This design was run with a modified .lib file in place of the original IHP SG13G2 PDK's. Gate delays, capacitances and power were changed (see the excerpt below), so these are not the results of the original IHP SG13G2. The PDK's .lef, .gds and wire RC files are unchanged.

<file path="src/rtl/img2col_col_feeder_if.sv">
// Stream-in / global-bank-out bus of the img2col column feeder.
// The master modport is the feeder side. The slave modport is the upstream source together with the bank and PU controller.
interface img2col_col_feeder_if #(
  parameter int DATA_WIDTH = 16,
  parameter int ADDR_W     = 5
) ();
  logic                  s_valid;
  logic [DATA_WIDTH-1:0] s_data;
  logic                  s_ready;
  logic                  g_wr;
  logic [ADDR_W-1:0]     g_adrs;
  logic [DATA_WIDTH-1:0] g_data;
  logic                  g_rd;

  modport master (
    input  s_valid, s_data, g_rd,
    output s_ready, g_wr, g_adrs, g_data
  );

  modport slave (
    output s_valid, s_data, g_rd,
    input  s_ready, g_wr, g_adrs, g_data
  );
endinterface

</file>
<file path="src/rtl/img2col_col_feeder.sv">
// Write-side producer for the img2col global column buffer.
// It fills ROWS words per column, waits for the PU read, and walks an image as stripes of IMG_W columns.
module img2col_col_feeder #(
  parameter int DATA_WIDTH = 16,
  parameter int ROWS       = 5,
  parameter int ADDR_W     = 5,
  parameter int IMG_W      = 32,
  parameter int STRIPE_W   = 8
) (
  input  logic                clk,
  input  logic                nrst,
  input  logic                start_i,
  input  logic [STRIPE_W-1:0] stripes_i,
  img2col_col_feeder_if.master bus,
  output logic [5:0]          round_o,
  output logic                pu_start_o,
  output logic                busy_o,
  output logic                done_o,
  output logic                err_o
);

  typedef enum logic [1:0] {IDLE, FILL, WAIT_RD, FIN} state_t;

  state_t                state_q;
  logic [ADDR_W-1:0]     row_q;
  logic [5:0]            col_q;
  logic [STRIPE_W-1:0]   stripe_q;
  logic [STRIPE_W-1:0]   stripes_q;
  logic                  s_ready_q;
  logic                  g_wr_q;
  logic [ADDR_W-1:0]     g_adrs_q;
  logic [DATA_WIDTH-1:0] g_data_q;
  logic                  pu_start_q;
  logic                  busy_q;
  logic                  done_q;
  logic                  err_q;

  logic last_row;
  logic last_col;
  logic last_stripe;

  assign last_row    = (row_q == ADDR_W'(ROWS - 1));
  assign last_col    = (col_q == 6'(IMG_W - 1));
  assign last_stripe = (stripe_q == stripes_q - STRIPE_W'(1));

  // NOTE: all state and output registers use <= so every branch sees pre-edge values.
  always_ff @(posedge clk or negedge nrst) begin
    if (!nrst) begin
      state_q    <= IDLE;
      row_q      <= '0;
      col_q      <= '0;
      stripe_q   <= '0;
      stripes_q  <= '0;
      s_ready_q  <= 1'b0;
      g_wr_q     <= 1'b0;
      g_adrs_q   <= '0;
      g_data_q   <= '0;
      pu_start_q <= 1'b0;
      busy_q     <= 1'b0;
      done_q     <= 1'b0;
      err_q      <= 1'b0;
    end else begin
      g_wr_q     <= 1'b0;
      pu_start_q <= 1'b0;
      done_q     <= 1'b0;

      case (state_q)
        IDLE: begin
          if (bus.g_rd) err_q <= 1'b1;
          if (start_i) begin
            if (stripes_i != '0) begin
              // An accepted start wins over a same-cycle stray g_rd, so err clears.
              stripes_q  <= stripes_i;
              row_q      <= '0;
              col_q      <= '0;
              stripe_q   <= '0;
              err_q      <= 1'b0;
              pu_start_q <= 1'b1;
              busy_q     <= 1'b1;
              s_ready_q  <= 1'b1;
              state_q    <= FILL;
            end else begin
              done_q <= 1'b1;
            end
          end
        end

        FILL: begin
          if (bus.g_rd) err_q <= 1'b1;
          if (bus.s_valid) begin
            g_wr_q   <= 1'b1;
            g_adrs_q <= row_q;
            g_data_q <= bus.s_data;
            if (last_row) begin
              row_q     <= '0;
              s_ready_q <= 1'b0;
              state_q   <= WAIT_RD;
            end else begin
              row_q <= row_q + ADDR_W'(1);
            end
          end
        end

        WAIT_RD: begin
          if (bus.g_rd) begin
            col_q <= last_col ? 6'd0 : col_q + 6'd1;
            // done is raised on entry so it is visible during the single FIN cycle.
            if (last_col && last_stripe) begin
              done_q  <= 1'b1;
              state_q <= FIN;
            end else begin
              if (last_col) stripe_q <= stripe_q + STRIPE_W'(1);
              s_ready_q <= 1'b1;
              state_q   <= FILL;
            end
          end
        end

        FIN: begin
          busy_q  <= 1'b0;
          state_q <= IDLE;
        end

        default: state_q <= IDLE;
      endcase
    end
  end

  assign bus.s_ready = s_ready_q;
  assign bus.g_wr    = g_wr_q;
  assign bus.g_adrs  = g_adrs_q;
  assign bus.g_data  = g_data_q;
  assign round_o     = col_q;
  assign pu_start_o  = pu_start_q;
  assign busy_o      = busy_q;
  assign done_o      = done_q;
  assign err_o       = err_q;

endmodule

</file>
<file path="src/flat_wrapper.sv">
// flat-port wrapper written by rule: the top's interface ports become plain ports
module img2col_col_feeder_flat 
#(
  parameter int DATA_WIDTH = 16,
  parameter int ROWS       = 5,
  parameter int ADDR_W     = 5,
  parameter int IMG_W      = 32,
  parameter int STRIPE_W   = 8
)
  (clk, nrst, start_i, stripes_i, round_o, pu_start_o, busy_o, done_o, err_o, bus_s_valid, bus_s_data, bus_g_rd, bus_s_ready, bus_g_wr, bus_g_adrs, bus_g_data);
  img2col_col_feeder_if #(.DATA_WIDTH(DATA_WIDTH), .ADDR_W(ADDR_W)) bus_i ();
  input  logic clk;
  input  logic nrst;
  input  logic start_i;
  input  logic [STRIPE_W-1:0] stripes_i;
  output logic [5:0] round_o;
  output logic pu_start_o;
  output logic busy_o;
  output logic done_o;
  output logic err_o;
  input wire logic [$bits(bus_i.s_valid)-1:0] bus_s_valid;
  input wire logic [$bits(bus_i.s_data)-1:0] bus_s_data;
  input wire logic [$bits(bus_i.g_rd)-1:0] bus_g_rd;
  output wire logic [$bits(bus_i.s_ready)-1:0] bus_s_ready;
  output wire logic [$bits(bus_i.g_wr)-1:0] bus_g_wr;
  output wire logic [$bits(bus_i.g_adrs)-1:0] bus_g_adrs;
  output wire logic [$bits(bus_i.g_data)-1:0] bus_g_data;
  assign bus_i.s_valid = bus_s_valid;
  assign bus_i.s_data = bus_s_data;
  assign bus_i.g_rd = bus_g_rd;
  assign bus_s_ready = bus_i.s_ready;
  assign bus_g_wr = bus_i.g_wr;
  assign bus_g_adrs = bus_i.g_adrs;
  assign bus_g_data = bus_i.g_data;
  img2col_col_feeder #(.DATA_WIDTH(DATA_WIDTH), .ROWS(ROWS), .ADDR_W(ADDR_W), .IMG_W(IMG_W), .STRIPE_W(STRIPE_W)) u_core (.clk(clk), .nrst(nrst), .start_i(start_i), .stripes_i(stripes_i), .bus(bus_i), .round_o(round_o), .pu_start_o(pu_start_o), .busy_o(busy_o), .done_o(done_o), .err_o(err_o));
endmodule
</file>
<file path="config.mk">
export PLATFORM = ihp-sg13g2
export DESIGN_NAME = img2col_col_feeder_flat
export DESIGN_NICKNAME = d
export VERILOG_FILES = /design/src/rtl/img2col_col_feeder_if.sv /design/src/rtl/img2col_col_feeder.sv /design/src/flat_wrapper.sv
export SDC_FILE = /design/constraint.sdc
export NUM_CORES = 1
export LEC_CHECK = 0
export BUFFER_PORTS_ARGS = -buffer_cell sg13g2_buf_4
export CORE_ASPECT_RATIO = 1.75
export CORE_MARGIN = 17
export CORE_UTILIZATION = 25
export CTS_CLUSTER_SIZE = 5
export DETAILED_ROUTE_END_ITERATION = 10
export LIB_FILES = /design/modified/sg13g2_stdcell_typ_1p20V_25C.lib
export PLACE_DENSITY = 0.54
export RECOVER_POWER = 25
export SYNTH_ARGS = -nofsm -noshare
export SYNTH_HDL_FRONTEND = slang
export SYNTH_SLANG_ARGS = --single-unit
</file>
<file path="constraint.sdc">
create_clock -name clk -period 1.46 [get_ports clk]
set_input_delay 0.073 -clock clk [delete_from_list [all_inputs] [get_ports clk]]
set_output_delay 0.073 -clock clk [all_outputs]
set_load 0.01 [all_outputs]
</file>
<file path="ihp-sg13g2_excerpts/config.mk">
# From ihp-sg13g2/config.mk (excerpt)
# The design's config.mk overrides what is set with ?=.
export DONT_USE_CELLS += \
sg13g2_lgcp_1 \
sg13g2_sighold \
sg13g2_slgcp_1 \
sg13g2_dfrbp_2
export IO_PLACER_V ?= Metal2
export IO_PLACER_H ?= Metal3
export CORE_MARGIN ?= 17.5
export PLACE_DENSITY ?= 0.65
export MIN_ROUTING_LAYER    ?= Metal2
export MAX_ROUTING_LAYER    ?= Metal5
</file>
<file path="ihp-sg13g2_excerpts/tech.lef">
# From ihp-sg13g2/lef/sg13g2_tech.lef (excerpt)
LAYER Metal1
  TYPE ROUTING ;
  DIRECTION HORIZONTAL ;
  PITCH 0.42 ;
  WIDTH 0.16 ;
END Metal1
LAYER Metal2
  TYPE ROUTING ;
  DIRECTION VERTICAL ;
  PITCH 0.48 ;
  WIDTH 0.20 ;
END Metal2
LAYER Metal3
  TYPE ROUTING ;
  DIRECTION HORIZONTAL ;
  PITCH 0.42 ;
  WIDTH 0.20 ;
END Metal3
LAYER Metal4
  TYPE ROUTING ;
  DIRECTION VERTICAL ;
  PITCH 0.48 ;
  WIDTH 0.20 ;
END Metal4
LAYER Metal5
  TYPE ROUTING ;
  DIRECTION HORIZONTAL ;
  PITCH 0.42 ;
  WIDTH 0.20 ;
END Metal5
# From ihp-sg13g2/lef/sg13g2_stdcell.lef (excerpt)
SITE CoreSite
  CLASS CORE ;
  SIZE 0.48 BY 3.78 ;
END CoreSite
</file>
<file path="ihp-sg13g2_excerpts/setRC.tcl">
# From ihp-sg13g2/setRC.tcl (excerpt)
# kohm/um and pF/um, for estimates until the routed wires are extracted.
set_layer_rc -layer Metal2 -resistance 2.53519E-03 -capacitance 1.69121E-04
set_layer_rc -layer Metal3 -resistance 1.54329E-03 -capacitance 1.82832E-04
set_layer_rc -layer Metal4 -resistance 6.31424E-04 -capacitance 1.66454E-04
set_layer_rc -layer Metal5 -resistance 6.84051E-04 -capacitance 8.57431E-05
set_wire_rc -signal -resistance 2.07259E-03 -capacitance 1.73072E-04
set_wire_rc -clock -resistance 2.48603E-03 -capacitance 1.44812E-04
</file>
<file path="ihp-sg13g2_excerpts/modified/cells.lib">
/* Modified .lib (not the original IHP SG13G2 values) */
/* Excerpt of the modified library that the flow read. It holds, for a selection of cell families,
   the type with the most instances after synthesis of run 1. Some cells of the worst setup path
   after synthesis of run 1 are included. Some of that path's arcs have their delay table, with only
   the index points near the path's slews and loads. The other tables are samples, cut to their
   first index points. Other cells, attributes and tables are omitted. */
/* /design/modified/sg13g2_stdcell_typ_1p20V_25C.lib (modified) */
library (sg13g2_stdcell_typ_1p20V_25C) {
  delay_model : table_lookup;
  capacitive_load_unit (1,pf);
  leakage_power_unit : "1pW";
  time_unit : "1ns";
  voltage_unit : "1V";
  nom_voltage : 1.2;
  power_lut_template (POWER_7x7ds1) {
    variable_1 : input_transition_time;
    variable_2 : total_output_net_capacitance;
  }
  lu_table_template (TIMING_DELAY_7x7ds1) {
    variable_1 : input_net_transition;
    variable_2 : total_output_net_capacitance;
  }
  power_lut_template (passive_POWER_7x1ds1) {
    variable_1 : input_transition_time;
  }
  cell (sg13g2_a21oi_1) {
    area : 9.072;
    cell_leakage_power : 42.3565;
    pin (Y) {
      direction : "output";
      function : "!((A1*A2)+B1)";
      timing () {
        related_pin : "A1";
        timing_sense : negative_unate;
        timing_type : combinational;
        cell_rise (TIMING_DELAY_7x7ds1) {
          index_1 ("0.0186, 0.0966");
          index_2 ("0.001, 0.0234");
          values ( \
            "0.03659, 0.139388", \
            "0.0566653, 0.164706" \
          );
        }
      }
    }
    pin (A1) {
      direction : "input";
      capacitance : 0.00253169;
    }
    pin (A2) {
      direction : "input";
      capacitance : 0.00256157;
    }
    pin (B1) {
      direction : "input";
      capacitance : 0.00241776;
    }
  }
  cell (sg13g2_and2_1) {
    area : 9.072;
    cell_leakage_power : 97.7031;
    pin (X) {
      direction : "output";
      function : "(A*B)";
      timing () {
        related_pin : "A";
        timing_sense : positive_unate;
        timing_type : combinational;
        cell_rise (TIMING_DELAY_7x7ds1) {
          index_1 ("0.0186, 0.0966, 0.174");
          index_2 ("0.001, 0.0234, 0.039");
          values ( \
            "0.0603307, 0.122925, 0.162694", \
            "0.0896234, 0.153103, 0.192804", \
            "0.108846, 0.173077, 0.212984" \
          );
        }
      }
    }
    pin (A) {
      direction : "input";
      capacitance : 0.0031782;
    }
    pin (B) {
      direction : "input";
      capacitance : 0.00317015;
    }
  }
  cell (sg13g2_buf_1) {
    area : 7.2576;
    cell_leakage_power : 43.0236;
    pin (X) {
      direction : "output";
      function : "A";
    }
    pin (A) {
      direction : "input";
      capacitance : 0.0024671;
    }
  }
  cell (sg13g2_buf_8) {
    area : 23.5872;
    pin (X) {
      direction : "output";
      function : "A";
      timing () {
        related_pin : "A";
        timing_sense : positive_unate;
        timing_type : combinational;
        cell_rise (TIMING_DELAY_7x7ds1) {
          index_1 ("0.0186, 0.0966");
          index_2 ("0.001, 0.1872");
          values ( \
            "0.0424615, 0.0978204", \
            "0.0711957, 0.127448" \
          );
        }
      }
    }
    pin (A) {
      direction : "input";
      capacitance : 0.0093367;
    }
  }
  cell (sg13g2_dfrbpq_1) {
    area : 48.9888;
    cell_leakage_power : 219.522;
    pin (Q) {
      direction : "output";
      function : "IQ";
      timing () {
        related_pin : "CLK";
        timing_sense : non_unate;
        timing_type : rising_edge;
        cell_fall (TIMING_DELAY_7x7ds1) {
          index_1 ("0.0186, 0.0966");
          index_2 ("0.001, 0.0234, 0.039");
          values ( \
            "0.132685, 0.179841, 0.209609", \
            "0.165029, 0.212294, 0.242179" \
          );
        }
      }
    }
    pin (CLK) {
      direction : "input";
      capacitance : 0.00324053;
      internal_power () {
        rise_power (passive_POWER_7x1ds1) {
          index_1 ("0.0186, 0.0966");
          values ( \
            "0.00784323, 0.00756895" \
          );
        }
      }
    }
    pin (D) {
      direction : "input";
      capacitance : 0.00166096;
    }
    pin (RESET_B) {
      direction : "input";
      capacitance : 0.00595139;
    }
    ff (IQ,IQN) {
      clear : "RESET_B'";
      clocked_on : "CLK";
      next_state : "D";
    }
  }
  cell (sg13g2_inv_1) {
    area : 5.4432;
    cell_leakage_power : 47.8824;
    pin (Y) {
      direction : "output";
      function : "!(A)";
      timing () {
        related_pin : "A";
        timing_sense : negative_unate;
        timing_type : combinational;
        cell_rise (TIMING_DELAY_7x7ds1) {
          index_1 ("0.0186, 0.0966, 0.174");
          index_2 ("0.001, 0.0234");
          values ( \
            "0.0172743, 0.0713134", \
            "0.0334601, 0.106998", \
            "0.0415458, 0.135265" \
          );
        }
      }
    }
    pin (A) {
      direction : "input";
      capacitance : 0.00352696;
    }
  }
  cell (sg13g2_mux2_1) {
    area : 18.144;
    cell_leakage_power : 110.853;
    pin (X) {
      direction : "output";
      function : "(!S*A0)+(S*A1)";
      timing () {
        related_pin : "A0";
        timing_sense : positive_unate;
        timing_type : combinational;
        cell_rise (TIMING_DELAY_7x7ds1) {
          index_1 ("0.0186, 0.0966");
          index_2 ("0.001, 0.0234");
          values ( \
            "0.102647, 0.1944", \
            "0.148788, 0.240974" \
          );
        }
      }
      internal_power () {
        related_pin : "S";
        rise_power (POWER_7x7ds1) {
          index_1 ("0.0186, 0.0966");
          index_2 ("0.001, 0.0234");
          values ( \
            "0.00780602, 0.00813334", \
            "0.00772747, 0.00803819" \
          );
        }
      }
    }
    pin (A0) {
      direction : "input";
      capacitance : 0.00280836;
    }
    pin (A1) {
      direction : "input";
      capacitance : 0.00291346;
    }
    pin (S) {
      direction : "input";
      capacitance : 0.00510081;
    }
  }
  cell (sg13g2_nand2_1) {
    area : 7.2576;
    cell_leakage_power : 33.3107;
    pin (Y) {
      direction : "output";
      function : "!(A*B)";
    }
    pin (A) {
      direction : "input";
      capacitance : 0.00253962;
    }
    pin (B) {
      direction : "input";
      capacitance : 0.00262075;
    }
  }
  cell (sg13g2_nand2b_1) {
    area : 9.072;
    pin (Y) {
      direction : "output";
      function : "!(!A_N*B)";
      timing () {
        related_pin : "A_N";
        timing_sense : positive_unate;
        timing_type : combinational;
        cell_rise (TIMING_DELAY_7x7ds1) {
          index_1 ("0.0966, 0.174");
          index_2 ("0.001, 0.0234, 0.039");
          values ( \
            "0.106801, 0.189356, 0.243991", \
            "0.133094, 0.216404, 0.270953" \
          );
        }
      }
    }
    pin (A_N) {
      direction : "input";
      capacitance : 0.00197312;
    }
    pin (B) {
      direction : "input";
      capacitance : 0.00266233;
    }
  }
  cell (sg13g2_nor2_1) {
    area : 7.2576;
    cell_leakage_power : 39.8033;
    pin (Y) {
      direction : "output";
      function : "!(A+B)";
    }
    pin (A) {
      direction : "input";
      capacitance : 0.0026758;
    }
    pin (B) {
      direction : "input";
      capacitance : 0.00256877;
    }
  }
  cell (sg13g2_nor4_2) {
    area : 21.7728;
    pin (Y) {
      direction : "output";
      function : "!(A+B+C+D)";
      timing () {
        related_pin : "A";
        timing_sense : negative_unate;
        timing_type : combinational;
        cell_rise (TIMING_DELAY_7x7ds1) {
          index_1 ("0.0186, 0.0966, 0.174");
          index_2 ("0.001, 0.0468");
          values ( \
            "0.128997, 0.447892", \
            "0.158526, 0.478059", \
            "0.177844, 0.500719" \
          );
        }
      }
    }
    pin (A) {
      direction : "input";
      capacitance : 0.00506781;
    }
    pin (B) {
      direction : "input";
      capacitance : 0.0050311;
    }
    pin (C) {
      direction : "input";
      capacitance : 0.00499141;
    }
    pin (D) {
      direction : "input";
      capacitance : 0.00486989;
    }
  }
  cell (sg13g2_o21ai_1) {
    area : 9.072;
    cell_leakage_power : 54.4552;
    pin (Y) {
      direction : "output";
      function : "!((A1+A2)*B1)";
      timing () {
        related_pin : "A1";
        timing_sense : negative_unate;
        timing_type : combinational;
        cell_fall (TIMING_DELAY_7x7ds1) {
          index_1 ("0.0186, 0.0966");
          index_2 ("0.001, 0.0234");
          values ( \
            "0.0579284, 0.17673", \
            "0.0915153, 0.220694" \
          );
        }
      }
      internal_power () {
        related_pin : "B1";
        rise_power (POWER_7x7ds1) {
          index_1 ("0.0186, 0.0966, 0.174");
          index_2 ("0.001, 0.0234");
          values ( \
            "0.00103568, 0.00134975", \
            "0.000941892, 0.00120541", \
            "0.00103257, 0.00111695" \
          );
        }
      }
    }
    pin (A1) {
      direction : "input";
      capacitance : 0.00418072;
    }
    pin (A2) {
      direction : "input";
      capacitance : 0.00414234;
    }
    pin (B1) {
      direction : "input";
      capacitance : 0.00397994;
    }
  }
  cell (sg13g2_or3_1) {
    area : 12.7008;
    cell_leakage_power : 70.7153;
    pin (X) {
      direction : "output";
      function : "(A+B+C)";
      timing () {
        related_pin : "A";
        timing_sense : positive_unate;
        timing_type : combinational;
        cell_fall (TIMING_DELAY_7x7ds1) {
          index_1 ("0.0186, 0.0966");
          index_2 ("0.001, 0.0234");
          values ( \
            "0.164877, 0.257807", \
            "0.198367, 0.291489" \
          );
        }
      }
    }
    pin (A) {
      direction : "input";
      capacitance : 0.00243858;
    }
    pin (B) {
      direction : "input";
      capacitance : 0.00237597;
    }
    pin (C) {
      direction : "input";
      capacitance : 0.0022589;
    }
  }
  cell (sg13g2_xor2_1) {
    area : 14.5152;
    cell_leakage_power : 72.0786;
    pin (X) {
      direction : "output";
      function : "(A^B)";
      timing () {
        related_pin : "A";
        timing_sense : non_unate;
        timing_type : combinational;
        cell_rise (TIMING_DELAY_7x7ds1) {
          index_1 ("0.0186, 0.0966");
          index_2 ("0.001, 0.0234");
          values ( \
            "0.0458064, 0.14872", \
            "0.0681249, 0.174538" \
          );
        }
      }
    }
    pin (A) {
      direction : "input";
      capacitance : 0.00706668;
    }
    pin (B) {
      direction : "input";
      capacitance : 0.0063168;
    }
  }
}
</file>
Results with the modified .lib:
Yosys cells after proc, flatten, opt, wreduce, memory -nomap -nowiden
Cells that the tools add are included.
W data, S select, Z words.
- ROM bits: 0
- register bits: 56
- input port bits: 29
- output and inout bits: 33
- bits in writable memories: 0
- memories kept: 0
- bits in latches: 0
- shifts and indexed selects: 0
- eq/ne operators: 13
- div/mod/pow operators: 0
- multiply operators: 0
- $lt $le $gt $ge: 0
- bitwise logic cells: 0
- add/sub/neg operators: 4
- mux-type cells: 45
- reduce and logical (&&, ||, !) cells: 15
- operators by type and width (operator ; number):
    $mux W8 ; 5
    $mux W6 ; 4
    $mux W5 ; 4
    $mux W1 ; 18
    $pmux W8 S2 ; 1
    $mux W2 ; 6
    $pmux W6 S2 ; 1
    $pmux W5 S2 ; 1
    $add A8 B1 Y8 const B ; 1
    $eq A8 B8 Y1 ; 1
    $ne A2 B2 Y1 const B ; 4
    $pmux W2 S4 ; 1
    $reduce_and A4 Y1 ; 2
    $reduce_bool A8 Y1 ; 1
    $sub A8 B1 Y8 const B ; 1
    $reduce_and A7 Y1 ; 1
    $add A6 B1 Y6 const B ; 1
    $eq A6 B5 Y1 const B ; 1
    $ne A2 B1 Y1 const B ; 3
    $pmux W1 S2 ; 3
    $reduce_and A3 Y1 ; 2
    $reduce_and A6 Y1 ; 1
    $reduce_bool A2 Y1 ; 3
    $add A5 B1 Y5 const B ; 1
    other kinds (9) ; 10

Depth between registers and ports, before layout
Gate-level depths: netlist of run 1.
- depth in word-level cells: 6
- mapped depth: 8

Worst setup path after synthesis of run 1
OpenSTA, ideal clock, no wires.
- path kind: register -> register
- from: reg u_core.stripes_q[0]
- to: reg u_core.stripe_q[4]
- arrival time: 1137 ps
- path slack: 213 ps
- setup time: 110 ps
- cell stages (with the launch flop): 8
- buffers on the path: 1
- period minus slack after synthesis: 1247 ps
- cell sequence: dfrbpq_1 -> or3_1 -> nor4_1 -> nor4_2 -> nor4_2 -> nand2b_1 -> buf_8 -> o21ai_1
- word-level cells in the longest chain between the ends: 5
- RTL lines (what ; RTL line ; RTL):
    start, declared ; img2col_col_feeder.sv:28 ; logic [STRIPE_W-1:0] stripes_q;
    start signal, assigned ; img2col_col_feeder.sv:73 ; stripes_q <= stripes_i;
    $sub A8 B1 Y8 ; img2col_col_feeder.sv:44 ; assign last_stripe = (stripe_q == stripes_q - STRIPE_W'(1));
    $eq A8 B8 Y1 ; img2col_col_feeder.sv:44 ;
    $logic_and A1 B1 Y1 ; img2col_col_feeder.sv:108 ; if (last_col && last_stripe) begin
    $ne A2 B2 Y1 (no line) ; - ;
    $reduce_and A6 Y1 (no line) ; - ;
    end signal, assigned ; img2col_col_feeder.sv:112 ; if (last_col) stripe_q <= stripe_q + STRIPE_W'(1);
    end, declared ; img2col_col_feeder.sv:27 ; logic [STRIPE_W-1:0] stripe_q;
Every way passes these cells.
A chain may end at the register's enable or synchronous reset.

Worst setup path after layout of run 1
- from: reg u_core.stripes_q[1]
- to: reg u_core.stripe_q[4]
Same word-level chain as after synthesis.

Use of the excerpt's cells after synthesis of run 1
- cells by type (library cell ; number ; area (um^2)):
    dfrbpq_1 ; 56 ; 2743.4
    o21ai_1 ; 44 ; 399.2
    mux2_1 ; 30 ; 544.3
    nor2_1 ; 15 ; 108.9
    nand2_1 ; 13 ; 94.3
    inv_1 ; 12 ; 65.3
    and2_1 ; 9 ; 81.6
    a21oi_1 ; 8 ; 72.6
    nand2b_1 ; 8 ; 72.6
    buf_1 ; 8 ; 58.1
    xor2_1 ; 7 ; 101.6
    nor4_2 ; 2 ; 43.5
    or3_1 ; 2 ; 25.4
    buf_8 ; 1 ; 23.6
    types not in the excerpt (18) ; 53 ; 591.5
    all cells ; 268 ; 5025.9

Cell delays on the worst setup path before layout of run 1
OpenSTA, ideal clock, no wires.
- path kind: register -> register
- clock arrival at the launching flip-flop: 0.0000 ns
- arc by arc (library cell ; timing arc ; edges ; input transition (ns) ; fanout ; load capacitance (pF) ; cell delay (ns) ; arrival at the output (ns)):
    dfrbpq_1 ; CLK to Q ; rise to fall ; 0.0000 ; 4 ; 0.0135 ; 0.1513 ; 0.1513
    or3_1 ; A to X ; fall to fall ; 0.0434 ; 2 ; 0.0053 ; 0.1934 ; 0.3448
    nor4_1 ; A to Y ; fall to rise ; 0.0513 ; 1 ; 0.0050 ; 0.2022 ; 0.5470
    nor4_2 ; B to Y ; rise to fall ; 0.1736 ; 1 ; 0.0051 ; 0.1010 ; 0.6480
    nor4_2 ; A to Y ; fall to rise ; 0.0634 ; 3 ; 0.0075 ; 0.1914 ; 0.8394
    nand2b_1 ; A_N to Y ; rise to rise ; 0.1492 ; 1 ; 0.0095 ; 0.1562 ; 0.9956
    buf_8 ; A to X ; rise to rise ; 0.0792 ; 9 ; 0.0385 ; 0.0761 ; 1.0716
    o21ai_1 ; A1 to Y ; rise to fall ; 0.0266 ; 1 ; 0.0017 ; 0.0650 ; 1.1366
- arrival time: 1.1366 ns
- required time: 1.3498 ns
- path slack: 0.2132 ns

Results with the modified .lib:
==> out/results.txt, run 1 <==
gpl congestion = 0.483
Largest stage delay, worst path = 0.26 ns
Cell Chain, Critical Path = or3_1 -> nor4_2 -> nor4_2 -> nor4_2 -> buf_1 -> nand2b_1 -> buf_1 -> o21ai_1
Hold EP = u_core.err_o$_DFFE_PN0P_
cell taking the most area after synthesis = dfrbpq_1
area post-placement = 6170 µm²
hold-critical path depth = 3
GRT Overall Usage = 4.83%
worst rel slew slack = 88.6%
die height = 222 µm
power per standard cell area = 698 nW/µm²
mapped cell area = 5030 µm²
root buffer cell = buf_8
proportion of layout cells with a drive suffix above 1 = 20.1%
Buf/Inv on CP = 2
Crit. End Element = flop
CP dominant cell by count = nor4_2
Peak VDD IR = 0.00486 V
most frequent cell after synthesis = dfrbpq_1
fin crit share = 95.9%
crit-path max FO = 5
initial antenna violation count = 0
Row Count = 49
IO Pins = 62
Total Wirelength = 10.7 mm
number of synthesized register bits = 56
Worst EP required = 1.48 ns
Num Clock Sinks = 56
vias in the first global route = 2374
Cells after Synth = 268
full die area = 31300 µm²
Syn Nets = 297
Setup WS pre-CTS = 0.0135 ns
final hold slack = 0.118 ns
final net count = 410
Well Taps = 0
Sum Neg Setup Slack = 0 ns
post-DP HPWL = 8.65 mm
Synthesis Warnings = 1
post-layout util = 32.6%
grt total ovfl = 0
drt pass-1 iters = 4
register area share after synthesis = 54.6%
Starting Density = 25.5%
Arr. time, crit path = 1.42 ns
Cell Count Post-Placement = 366
Die Span X = 141 µm
FF-to-FF setup slack = 0.06 ns
H-tree Lvls = 3
first-pass GRT wire length = 16.6 mm
Post-route DRC = 0
fin. max-slew vios = 0
Max Root-Sink Buffers = 2
clk_skew = 0.00364 ns
largest net degree at the start of global routing = 9
vias per std cell = 6.19
Finish-stage setup viols = 0
DR vias = 2346
worst min path class = in2reg
total CTS buffers = 9
Crit path max-delay family = simple AND/OR/NAND/NOR gates
post-route cell area = 6430 µm²
reg-to-reg endpoint = u_core.stripe_q[4]$_DFFE_PN0P_
CTS clk-pin slew, worst paths = 0.02 ns
clock latency on the worst-skew pair = 0.14 ns
antenna diode count = 0
Startpoint Class = flop
critical path class = reg2reg
Crit-path slowest cell = or3_1
synth top area cells = dfrbpq_1 (55%), mux2_1 (11%), o21ai_1 (7.9%)
post-synthesis average cell area = 18.8 µm²
Fin. Hold Viols = 0
worst hold start = bus_g_rd
cts hold-fix bufs = 0
P&R area growth vs syn = 28.0%
maximum capacitance violations = 0
Netlist cell types = 32
outcome = completed
wire per inst = 28.3 µm
Slew @ Worst Pin = 0.287 ns
share of the synthesized area in the top cell type = 54.6%
CP Depth = 8
post-layout minimum cycle time = 1.40 ns
overall power = 4.49 mW
# port buffers = 61
Routed Antenna Nets = 0
core area = 19700 µm²
Reg2Reg Depth = 8
commonest register cell after synthesis = dfrbpq_1
Iteration-0 DRC Markers = 101
fmax = 714 MHz
max-fanout violation count = 0
CTS tree = built
final worst slack = 0.0595 ns
Commonest cells post-synth = dfrbpq_1 (56), o21ai_1 (44), mux2_1 (30), nor2_1 (15), nand2_1 (13)
reg2reg start = u_core.stripes_q[1]$_DFFE_PN0P_
final non-filler cell total = 379
static leakage = 417 nW
-- metal layers --
metal	wire length, µm	part of all wire (%)	GRT usage, %	up-vias
Metal2	6130	57	13.5	1080
Metal5	0	0	0	-
Metal4	291	2.7	0	0
Metal3	4290	40	6.63	41
Metal1	-	-	-	1225
-- cell usage in the layout, fill, tap and decap left out, drive strengths merged, types with 6 or more instances in the layout --
cell type,n
a21oi,8
and2,9
buf,115
dfrbpq,56
dlygate4sd2,6
inv,12
mux2,30
nand2,14
nand2b,8
nand3b,7
nand4,6
nor2,16
nor3,8
nor4,10
o21ai,44
xor2,7
-- worst max-delay path by stage --
stage	start	to	slack (ns)
final	u_core.stripes_q[1]$_DFFE_PN0P_	u_core.stripe_q[4]$_DFFE_PN0P_	0.06
after global routing	u_core.stripes_q[1]$_DFFE_PN0P_	u_core.stripe_q[4]$_DFFE_PN0P_	-0.01
after CTS	u_core.stripes_q[1]$_DFFE_PN0P_	u_core.stripe_q[0]$_DFFE_PN0P_	0.003
after detailed placement	u_core.stripes_q[1]$_DFFE_PN0P_	u_core.stripe_q[0]$_DFFE_PN0P_	0.01
after global placement	u_core.stripes_q[0]$_DFFE_PN0P_	u_core.stripe_q[6]$_DFFE_PN0P_	0.08
after floorplan	u_core.stripes_q[0]$_DFFE_PN0P_	u_core.stripe_q[4]$_DFFE_PN0P_	0.21
-- registers in the layout, summed over array words and instances, names as in the netlist --
| name | flops |
|---|---|
| u_core.bus.g_adrs | 5 |
| u_core.bus.g_data | 16 |
| u_core.bus.g_wr | 1 |
| u_core.bus.s_ready | 1 |
| u_core.busy_o | 1 |
| u_core.done_o | 1 |
| u_core.err_o | 1 |
| u_core.pu_start_o | 1 |
| u_core.round_o | 6 |
| u_core.row_q | 5 |
| u_core.state_q | 2 |
| u_core.stripe_q | 8 |
| u_core.stripes_q | 8 |
-- kinds of logic (layout without fill, tap and decap cells) --
group | after synthesis | in the layout | share of synthesized area [%]
XOR/XNOR | 8 | 8 | 2.31
multiplexers | 30 | 30 | 10.8
AND/OR/NAND/NOR | 95 | 95 | 18.5
flip-flops | 56 | 56 | 54.6
AO/OA/AOI/OAI | 57 | 57 | 10.7
buffers and inverters | 22 | 133 | 3.10
-- worst reg2reg max path, stage by stage (launching register included) --
cell      delay [ns]
dfrbpq_1        0.18
or3_1           0.26
nor4_2          0.23
nor4_2          0.10
nor4_2          0.14
buf_1           0.08
nand2b_1        0.09
buf_1           0.11
o21ai_1         0.11
-- power breakdown --
part	internal (mW)	switching [mW]	total, mW
Combinational	0.742	0.810	1.55
Sequential	1.96	0.212	2.17
Clock	0.374	0.391	0.766
-- what timing repair did --
action,in CTS,in global routing
endpoints found under the setup margin,0,10
gates resized for setup,0,4
setup buffers,0,4
-- cell type report --
class	instances	area, µm²
multi-input combinational	190	2160
clock buffer	9	212
sequential	56	2740
inverter	12	65.3
fill	1319	13300
timing repair buffer	112	1250
(Power assumes the default switching activity.)
==> run 2: changes to the inputs <==
--- a/config.mk
+++ b/config.mk
@@ -12,7 +12,7 @@
 export CTS_CLUSTER_SIZE = 5
 export DETAILED_ROUTE_END_ITERATION = 10
 export LIB_FILES = /design/modified/sg13g2_stdcell_typ_1p20V_25C.lib
-export PLACE_DENSITY = 0.54
+export PLACE_DENSITY = 0.46
 export RECOVER_POWER = 25
 export SYNTH_ARGS = -nofsm -noshare
 export SYNTH_HDL_FRONTEND = slang
Results with the modified .lib:
==> out/results.txt, run 2 (synthesized netlist as in run 1, its figures left out) <==
power per standard cell area = 701 nW/µm²
antenna diode count = 0
total CTS buffers = 9
Starting Density = 25.5%
gpl congestion = 0.479
drt pass-1 iters = 4
first-pass GRT wire length = 16.6 mm
Sum Neg Setup Slack = 0 ns
Max Root-Sink Buffers = 2
Reg2Reg Depth = 9
static leakage = 418 nW
Iteration-0 DRC Markers = 74
clk_skew = 0.00473 ns
CTS tree = built
die height = 222 µm
core area = 19700 µm²
fin crit share = 91.2%
DR vias = 2292
Well Taps = 0
vias per std cell = 6.03
IO Pins = 62
commonest non-fill, non-tap cells in the layout = buf_4 (57), dfrbpq_1 (56), buf_1 (50)
Crit. End Element = flop
root buffer cell = buf_8
Die Span X = 141 µm
Fin. Hold Viols = 0
cts hold-fix bufs = 0
worst rel slew slack = 90.2%
fin. max-slew vios = 0
CTS clk-pin slew, worst paths = 0.02 ns
initial antenna violation count = 0
Arr. time, crit path = 1.35 ns
gr busiest metal = Metal2
fmax = 751 MHz
proportion of layout cells with a drive suffix above 1 = 21.3%
Worst EP required = 1.48 ns
crit-path max FO = 8
Slew @ Worst Pin = 0.245 ns
post-layout minimum cycle time = 1.33 ns
critical path class = reg2reg
P&R area growth vs syn = 28.3%
FILL cells = 1297
Global Route Metal3 Usage = 7.05%
Finish-stage setup viols = 0
overall power = 4.52 mW
max-fanout violation count = 0
Row Count = 49
outcome = completed
H-tree Lvls = 3
maximum capacitance violations = 0
# port buffers = 61
worst min path class = in2reg
Num Clock Sinks = 56
Metal2 GRT Util = 13.4%
most common cell after layout, fill and taps aside = buf_4
clock latency on the worst-skew pair = 0.14 ns
Total Wirelength = 10.9 mm
Post-route DRC = 0
Startpoint Class = flop
post-DP HPWL = 8.75 mm
largest net degree at the start of global routing = 9
grt total ovfl = 0
max reg flops = 16
FF-to-FF setup slack = 0.13 ns
vias in the first global route = 2368
Routed Antenna Nets = 0
Peak VDD IR = 0.00642 V
RSZ-0062 raised after global routing = false
wire per inst = 28.6 µm
final net count = 411
Metal4 GRT Util = 0%
post-layout util = 32.7%
full die area = 31300 µm²
hold-critical path depth = 3
GRT Overall Usage = 4.94%
-- run 2: cell type report --
class	instances	area, µm²	area share (%)
clock buffers	9	212	3.29
inverters	12	65.3	1.01
flip-flops and latches	56	2740	42.6
repair buffers	113	1260	19.5
multi-input cells	190	2170	33.7
-- run 2: timing repair --
| item | in CTS | in global routing |
|---|---|---|
| setup buffers | 0 | 6 |
| gates resized for setup | 0 | 6 |
| endpoints found under the setup margin | 0 | 9 |
-- run 2: path summary, 6_finish.rpt --
path,to,start
setup / recovery,u_core.stripe_q[0]$_DFFE_PN0P_,u_core.stripes_q[1]$_DFFE_PN0P_
hold / removal,u_core.stripes_q[0]$_DFFE_PN0P_,stripes_i[0]
setup reg to reg,u_core.stripe_q[0]$_DFFE_PN0P_,u_core.stripes_q[1]$_DFFE_PN0P_
hold reg to reg,u_core.err_o$_DFFE_PN0P_,u_core.err_o$_DFFE_PN0P_
max in group asynchronous,u_core.bus.g_adrs[1]$_DFFE_PN0P_,nrst
min in group asynchronous,u_core.stripe_q[4]$_DFFE_PN0P_,nrst
-- run 2: worst max-delay path: stages, from the launching register on --
cell	delay [ns]
dfrbpq_1	0.18
nor3_2	0.11
buf_1	0.13
and4_1	0.16
a221oi_1	0.04
nor4_2	0.20
buf_1	0.08
nand2b_1	0.09
buf_2	0.11
o21ai_1	0.10
-- run 2: stage by stage --
| step | setup WS [ns] | cell area [µm²] | std cells | hold slack (ns) |
|---|---|---|---|---|
| final | 0.129 | 6450 | 380 | 0.113 |
| after global placement | 0.0608 | 6160 | 365 | 0.241 |
| after detailed placement | 0.0406 | 6160 | 365 | 0.238 |
| after CTS | 0.0220 | 6370 | 374 | 0.0915 |
| after floorplan | 0.213 | 5030 | 268 | 0.156 |
| after global routing | 0.00324 | 6450 | 380 | 0.100 |
-- run 2: routing by layer --
layer,wire [µm],up-vias
Metal1,-,1224
Metal3,4560,19
Metal2,6220,1049
Metal4,81,0
Metal5,0,-
-- run 2: power by group --
part / switching (mW) / internal [mW]
clock network: 0.392 / 0.374
registers: 0.233 / 1.96
logic: 0.812 / 0.751
total: 1.44 / 3.08
